[src/rtl/carry_select_carry_seq_pkg.sv]
// Shared constants and FSM encoding for the block-serial carry-select carry stage.
package carry_select_carry_seq_pkg;

    localparam int CSC_BLOCK_LEN  = 4;
    localparam int CSC_NUM_BLOCKS = 4;

    typedef enum logic {
        CSC_IDLE = 1'b0,
        CSC_RUN  = 1'b1
    } csc_state_t;

endpackage

[src/rtl/carry_select_carry_base.sv]
// Combinational slice carry logic: per-bit carry vector for the actual carry-in,
// plus block carry-out precomputed for carry-in 0 and carry-in 1.
module carry_select_carry_base
    import carry_select_carry_seq_pkg::*;
#(
    parameter int BLOCK_LEN = CSC_BLOCK_LEN
) (
    input  logic [BLOCK_LEN-1:0] a,
    input  logic [BLOCK_LEN-1:0] b,
    input  logic                 cin,
    output logic [BLOCK_LEN-1:0] out_c,
    output logic                 cout0,
    output logic                 cout1
);

    logic [BLOCK_LEN-1:0] g;
    logic [BLOCK_LEN-1:0] p;

    assign g = a & b;
    assign p = a ^ b;

    always_comb begin
        out_c    = '0;
        out_c[0] = cin;
        for (int i = 1; i < BLOCK_LEN; i++) begin
            out_c[i] = g[i-1] | (p[i-1] & out_c[i-1]);
        end
    end

    // Two independent ripples so the block-to-block carry only costs a 2:1 select.
    always_comb begin
        cout0 = 1'b0;
        cout1 = 1'b1;
        for (int i = 0; i < BLOCK_LEN; i++) begin
            cout0 = g[i] | (p[i] & cout0);
            cout1 = g[i] | (p[i] & cout1);
        end
    end

endmodule

[src/rtl/carry_select_carry_seq.sv]
// Block-serial carry stage: latches a full-width operand pair, then emits one
// slice per beat with its per-bit carry vector; final carry lands on out_cout.
module carry_select_carry_seq
    import carry_select_carry_seq_pkg::*;
#(
    parameter int  BLOCK_LEN  = CSC_BLOCK_LEN,
    parameter int  NUM_BLOCKS = CSC_NUM_BLOCKS,
    localparam int WIDTH      = BLOCK_LEN * NUM_BLOCKS,
    localparam int IDX_W      = $clog2(NUM_BLOCKS)
) (
    input  logic                 clk,
    input  logic                 rst_n,
    input  logic                 in_valid,
    output logic                 in_ready,
    input  logic [WIDTH-1:0]     in_a,
    input  logic [WIDTH-1:0]     in_b,
    input  logic                 in_cin,
    output logic                 out_valid,
    input  logic                 out_ready,
    output logic [BLOCK_LEN-1:0] out_a,
    output logic [BLOCK_LEN-1:0] out_b,
    output logic [BLOCK_LEN-1:0] out_c,
    output logic [IDX_W-1:0]     out_idx,
    output logic                 out_last,
    output logic                 out_cout,
    output csc_state_t           dbg_state
);

    // Handshakes: a transfer happens on a rising edge where valid and ready are
    // both high; valid never depends on ready, and a stalled beat holds every out_* bit.

    localparam logic [IDX_W-1:0] LAST_IDX = IDX_W'(NUM_BLOCKS - 1);

    csc_state_t       state;
    logic [WIDTH-1:0] op_a;
    logic [WIDTH-1:0] op_b;
    logic             carry_reg;
    logic [IDX_W-1:0] idx;
    logic             cout_reg;

    logic cout0;
    logic cout1;
    logic blk_cout;

    // Operands shift down one slice per beat, so the current slice is always the low bits.
    carry_select_carry_base #(
        .BLOCK_LEN(BLOCK_LEN)
    ) u_base (
        .a    (op_a[BLOCK_LEN-1:0]),
        .b    (op_b[BLOCK_LEN-1:0]),
        .cin  (carry_reg),
        .out_c(out_c),
        .cout0(cout0),
        .cout1(cout1)
    );

    assign blk_cout = carry_reg ? cout1 : cout0;

    always_ff @(posedge clk or negedge rst_n) begin
        if (!rst_n) begin
            state     <= CSC_IDLE;
            op_a      <= '0;
            op_b      <= '0;
            carry_reg <= 1'b0;
            idx       <= '0;
            cout_reg  <= 1'b0;
        end else begin
            case (state)
                CSC_IDLE: begin
                    if (in_valid) begin
                        op_a      <= in_a;
                        op_b      <= in_b;
                        carry_reg <= in_cin;
                        idx       <= '0;
                        state     <= CSC_RUN;
                    end
                end
                CSC_RUN: begin
                    if (out_ready) begin
                        carry_reg <= blk_cout;
                        op_a      <= op_a >> BLOCK_LEN;
                        op_b      <= op_b >> BLOCK_LEN;
                        if (idx == LAST_IDX) begin
                            cout_reg <= blk_cout;
                            idx      <= '0;
                            state    <= CSC_IDLE;
                        end else begin
                            idx <= idx + 1'b1;
                        end
                    end
                end
                default: state <= CSC_IDLE;
            endcase
        end
    end

    assign in_ready  = (state == CSC_IDLE);
    assign out_valid = (state == CSC_RUN);
    assign out_a     = op_a[BLOCK_LEN-1:0];
    assign out_b     = op_b[BLOCK_LEN-1:0];
    assign out_idx   = idx;
    assign out_last  = (state == CSC_RUN) && (idx == LAST_IDX);
    assign out_cout  = cout_reg;
    assign dbg_state = state;

endmodule

[config.mk]
export PLATFORM = asap7
export DESIGN_NAME = carry_select_carry_seq
export DESIGN_NICKNAME = d
export VERILOG_FILES = /design/src/rtl/carry_select_carry_seq_pkg.sv /design/src/rtl/carry_select_carry_base.sv /design/src/rtl/carry_select_carry_seq.sv
export SDC_FILE = /design/constraint.sdc
export NUM_CORES = 1
export LEC_CHECK = 0
export ABC_AREA = 1
export BUFFER_PORTS_ARGS = -buffer_cell BUFx2_ASAP7_75t_R
export CORE_MARGIN = 0.75
export CORE_UTILIZATION = 49
export CORNER = TC
export CTS_CLUSTER_SIZE = 10
export DETAILED_ROUTE_END_ITERATION = 12
export PLACE_DENSITY = 0.77
export SYNTH_ARGS = -nofsm -noshare
export SYNTH_HDL_FRONTEND = slang
export SYNTH_SLANG_ARGS = --single-unit
[constraint.sdc]
# times in ps, capacitances in fF
create_clock -name clk -period 234 [get_ports clk]
set_input_delay 11.7 -clock clk [delete_from_list [all_inputs] [get_ports clk]]
set_output_delay 11.7 -clock clk [all_outputs]
set_load 10 [all_outputs]
==> run summary, run 1 <==
Layout area overhead - 44.8%
routability cong. - 0.539
Max-slew headroom - 0.685
worst slew pin tran - 101 ps
Max Clock Freq - 4090 MHz
Slew Viols, Final - 0
Hold Startpoint - in_cin
pin count of the biggest net entering global routing - 27
Pleak - 31.0 nW
power density over cell area - 30100 nW/µm²
CTS Sinks - 37
top-area cell type share of the netlist area - 0.482
clk slew on worst S/H paths - 37 ps
Crit Path Max Fanout - 3
core area - 58.0 µm²
I/O pin total - 56
Total Routing Usage GR - 0.0856
synthesized cell area - 29.1 µm²
share of post-route cells with drive strength above 1 - 0.446
status - finished with violations
top cells by count, synth - DFFASRHQNx1, AO21x1, INVx1
top cells by area, synth - DFFASRHQNx1, AO21x1, OAI21x1
Seq cells post-synth - 37
Placed Instance Area - 35.5 µm²
drt total wl - 583 µm
Final min period - 244 ps
ys async rst share - 1.00
Post-synth top flop - DFFASRHQNx1
Skew-Pair Late Insertion Delay - 55 ps
Setup TNS - -13.4 ps
Hold Vio Cnt, Final - 0
Critical Path Sink Type - output port
clock root buffer master - BUFx2
Critical Path Slowest Stage Cell - DFFASRHQNx1
worst vdd ir - 6.87 mV
worst r2r dst - op_b[14]
cell taking the most area after synthesis - DFFASRHQNx1
die width - 9.21 µm
worst r2r src - dbg_state
dpl hpwl - 361 µm
1st-iter DRT viols - 26
most frequent CP cell - OAI21x1
Initial DRT Pass Iterations - 4
CP Buf/Inv Count - 2
worst hold path class - input port to flip-flop
Clock H-tree levels - 2
drt drc - 0
final worst slack - -10.2 ps
CP Launch Type - flip-flop
Final Cell Area - 42.1 µm²
Avg Cell Area, Syn - 0.140 µm²
FP Rows - 28
Reg2Reg Setup Slack - -0.07 ps
failing checks - negative setup slack
crit share post-route - 1.04
critical-path cell list - AOI21x1 > OAI21x1 > NAND2x1 > OAI21x1 > INVx2 > BUFx6f
Routed WL per cell - 1.43 µm
Final setup viols - 4
vias in the first global route - 2322
Max-Cap Viols - 0
crit path kind - flip-flop to output port
cells after synthesis - 208
clock skew - 6.27 ps
Final Hold Slack - 2.32 ps
Yosys cell types - 22
largest delay contributor family on the critical path - flip-flops
yosys warns - 1
end point of the worst hold path - carry_reg
full die area - 84.8 µm²
Clock Path Buffers - 2
Nets - 388
CTS Buf Count - 5
Arrival @ worst endpoint - 233 ps
Initial Util - 0.502
global-route wire length before repair - 948 µm
RSZ-0062 raised after global routing - yes
Seq/Total Area, Yosys - 0.482
Buffers on Ports - 55
drt via density - 5.66
worst r2r path cells - 6
Design Power - 1.27 mW
Routed Antenna Nets - 0
via count - 2309
Worst setup startpoint - op_b[0]
TritonCTS clock tree - built
Hold Path Depth - 5
Critical Path RT - 222 ps
Antenna Cells - 0
GR Overflow Total - 0
dpl ws - 5.76 ps
die height - 9.21 µm
CP peak stage delay - 75 ps
dominant cell by count in the synthesized netlist - DFFASRHQNx1
through the flow:
step / cells / utilization
5_1_grt: 408 / 0.727
3_5_place_dp: 339 / 0.612
4_1_cts: 399 / 0.703
6_report: 408 / 0.727
2_1_floorplan: 244 / -
3_3_place_gp: 339 / 0.612
cells by family after synthesis:
logic type | count (synthesis) | share of synthesized area
AOI/OAI and AO/OA | 67 | 0.246
and+or+nand+nor | 57 | 0.176
buffers and inverters | 46 | 0.0942
DFF | 37 | 0.482
other | 1 | 0.00150
routing by layer:
metal	vias up	track usage	routed length (µm)
M1	928	-	-
M2	1218	0.169	198
M3	131	0.191	312
M4	32	0.0300	55
M5	0	0.0239	18
M6	0	0	0
M7	-	0	0
how the worst max path moves through the flow:
stage / endpoint / slack [ps] / cells past startpoint
floorplan: op_b[4] / -41 / 6
global placement: op_a[2] / 13 / 6
detailed placement: op_a[2] / 6 / 6
CTS: out_c[3] / -12 / 6
global route: out_c[3] / -21 / 6
finish: out_c[3] / -10 / 6
final cells by class:
type	count	area [µm²]
Timing Repair inverter	1	0.0583
Inverter	24	1.12
Timing Repair Buffer	120	10.2
Fill cell	295	15.8
Clock inverter	2	0.146
Tap cell	56	1.63
Sequential cell	37	14.0
Tie cell	37	1.62
Multi-Input combinational cell	125	12.8
Clock buffer	6	0.569
power breakdown:
group          internal [mW]  switching (mW)
clock network         0.0431          0.0642
logic                  0.349           0.481
registers              0.280          0.0519
tightest hold or removal path: stages:
cell and delay (ps):
BUFx2 15, BUFx2 17, AO21x1 20, OAI21x1 7
NAND2x1 7
timing repair:
| action | 4_1_cts | 5_1_grt |
|---|---|---|
| pin swaps | 2 | 4 |
| gates cloned | 2 | 3 |
| hold buffers | 46 | 1 |
| setup buffers | 4 | 5 |
| setup endpoints to repair | 6 | 21 |
| hold endpoints to repair | 71 | 1 |
| gates resized for setup | 12 | 17 |
cell usage in the layout, fill, tap and decap left out, drive strengths merged:
| master | instances |
|---|---|
| AND2 | 4 |
| NAND2 | 16 |
| AOI21 | 2 |
| NOR2 | 20 |
| AO22 | 8 |
| AND3 | 2 |
| OA21 | 2 |
| TIEHI | 37 |
| OAI21 | 19 |
| OA211 | 8 |
| INV | 27 |
| AOI211 | 1 |
| DFFASRHQN | 37 |
| BUF | 126 |
| AO21 | 27 |
| OR3 | 16 |
No activity file was read; power rests on OpenSTA's default activity.
==> run 2, diff against run 1 <==
Settings changed: SKIP_CTS_REPAIR_TIMING from default to 1.
==> run 2 against run 1 <==
Against the previous run: the flow still finishes with violations (negative setup slack); hold slack improved by 1.3 ps; power decreased by 4.2%; register-to-register slack lost 5 ps; critical path depth is the same; critical path type unchanged; critical endpoint unchanged; highest routed layer unchanged.
==> run summary, run 2 (synthesized netlist as in run 1, its figures left out) <==
clk slew on worst S/H paths - 35 ps (-2 ps)
Final setup viols - 10 (+6)
1st-iter DRT viols - 29 (+12%)
I/O pin total - 56 (unchanged)
Crit Path Max Fanout - 3 (unchanged)
Clock H-tree levels - 2 (unchanged)
Critical Path Sink Type - output port
die height - 9.21 µm (unchanged)
Hold Path Depth - 5 (unchanged)
CTS Buf Count - 5 (unchanged)
Routed WL per cell - 1.38 µm (-3.6%)
Multi-input gate area - 12.5 µm² (-2.1%)
Slew Viols, Final - 0 (unchanged)
Max Clock Freq - 4070 MHz (-0.59%)
dpl hpwl - 361 µm (unchanged)
TritonCTS clock tree - built
end point of the worst hold path - op_a[6]
most frequent cells in the layout - BUFx2, DFFASRHQNx1, TIEHIx1
Placed Instance Area - 35.5 µm² (unchanged)
Final min period - 246 ps (+1.46 ps)
clock skew - 5.18 ps (-1.09 ps)
Hold Startpoint - in_a[6]
power density over cell area - 29800 nW/µm² (-1.2%)
die width - 9.21 µm (unchanged)
status - finished with violations
Initial Util - 0.502 (unchanged)
global-route wire length before repair - 806 µm (-15%)
Total Routing Usage GR - 0.0728 (-0.0128)
Antenna Cells - 0 (unchanged)
pin count of the biggest net entering global routing - 53 (+96%)
drt via density - 5.60 (-0.99%)
worst r2r dst - op_a[2]
share of post-route cells with drive strength above 1 - 0.406 (-0.0396)
Fillers - 306 (+3.7%)
Nets - 378 (-2.6%)
Arrival @ worst endpoint - 234 ps (about the same)
Max-Cap Viols - 0 (unchanged)
drt total wl - 548 µm (-6.0%)
Layout area overhead - 40.4%
crit share post-route - 1.05 (+0.00624)
routability cong. - 0.539 (unchanged)
Buffers on Ports - 55 (unchanged)
Max-slew headroom - 0.577 (-0.108)
Routed Antenna Nets - 0 (unchanged)
CTS Sinks - 37 (unchanged)
drt drc - 0 (unchanged)
via count - 2230 (-3.4%)
commonest non-fill, non-tap cell in the layout - BUFx2
Reg2Reg Setup Slack - -5 ps (-5 ps)
failing checks - negative setup slack
full die area - 84.8 µm² (unchanged)
final worst slack - -11.7 ps (-1.46 ps)
worst hold path class - input port to flip-flop
worst r2r src - dbg_state
worst vdd ir - 6.73 mV (-2.0%)
core area - 58.0 µm² (unchanged)
worst slew pin tran - 135 ps (+34.6 ps)
Hold Vio Cnt, Final - 0 (unchanged)
FP Rows - 28 (unchanged)
Critical Path RT - 222 ps (about the same)
clock root buffer master - BUFx2
GR Overflow Total - 0 (unchanged)
CP Launch Type - flip-flop
vias in the first global route - 1955 (-16%)
FF+latch area - 14.0 µm² (unchanged)
crit path kind - flip-flop to output port
RSZ-0062 raised after global routing - yes
Clock Path Buffers - 2 (unchanged)
Final Cell Area - 40.9 µm² (-3.0%)
final core occ - 0.705 (-0.0221)
worst r2r path cells - 6 (unchanged)
Skew-Pair Late Insertion Delay - 54 ps (about the same)
Initial DRT Pass Iterations - 2 (-2)
Pleak - 28.7 nW (-7.4%)
==> run 2: changes by cell type in the layout (fill, tap and decap cells not counted) <==
cell	before	now
BUFx12f	3	2
AO22x1	0	8
AND2x4	2	1
BUFx6f	5	3
BUFx4f	1	0
AO22x2	8	0
INVx2	2	1
BUFx2	105	101
==> run 2: how the worst max path moves through the flow <==
stage | from | to | slack (ps) | cells past startpoint
after CTS | dbg_state | out_last | -47 | 4
after global routing | op_a[0] | out_c[3] | -23 | 6
after detailed placement | dbg_state | op_a[2] | 6 | 6
after floorplan | dbg_state | op_b[4] | -41 | 6
after global placement | dbg_state | op_a[2] | 13 | 6
final | op_a[0] | out_c[3] | -12 | 6
==> run 2: metrics by stage <==
step | hold WS (ps) | TNS [ps] | total power [mW] | worst slack, ps | cells
after global routing | 0.0592 | -136 | 1.26 | -23.5 | 398
after CTS | -28.2 | -128 | 1.14 | -47.1 | 347
final | 3.62 | -45.9 | 1.22 | -11.7 | 398
after detailed placement | 37.2 | 0 | 1.04 | 5.76 | 339
after floorplan | -9.46 | -1289 | 0.970 | -40.7 | 244
after global placement | 36.9 | 0 | 1.03 | 13.1 | 339
==> run 2: critical path, stage by stage, from the launching register on <==
cell	delay, ps
DFFASRHQNx1	75
AOI21x1	21
OAI21x1	16
NAND2x1	14
OAI21x1	21
INVx2	10
BUFx6f	23
==> run 2: per-layer routing <==
| metal | global-route usage | vias to the layer above | wire (µm) |
|---|---|---|---|
| M1 | - | 907 | - |
| M2 | 0.144 | 1186 | 202 |
| M3 | 0.150 | 109 | 283 |
| M4 | 0.0314 | 28 | 46 |
| M5 | 0.0309 | 0 | 15 |
| M6 | 0 | 0 | 0 |
| M7 | 0 | - | 0 |
==> run 2: where the power goes <==
part | internal (mW) | switching [mW]
Combinational | 0.314 | 0.464
Sequential | 0.280 | 0.0517
Clock | 0.0431 | 0.0631
Total | 0.637 | 0.579
==> run 2: cell type report <==
cell class                      instances  area share
Clock buffer                            6      0.0139
Clock inverter                          2     0.00357
Inverter                               24      0.0275
Multi-Input combinational cell        124       0.306
Sequential cell                        37       0.343
Tap cell                               56      0.0400
Tie cell                               37      0.0396
Timing Repair Buffer                  112       0.226
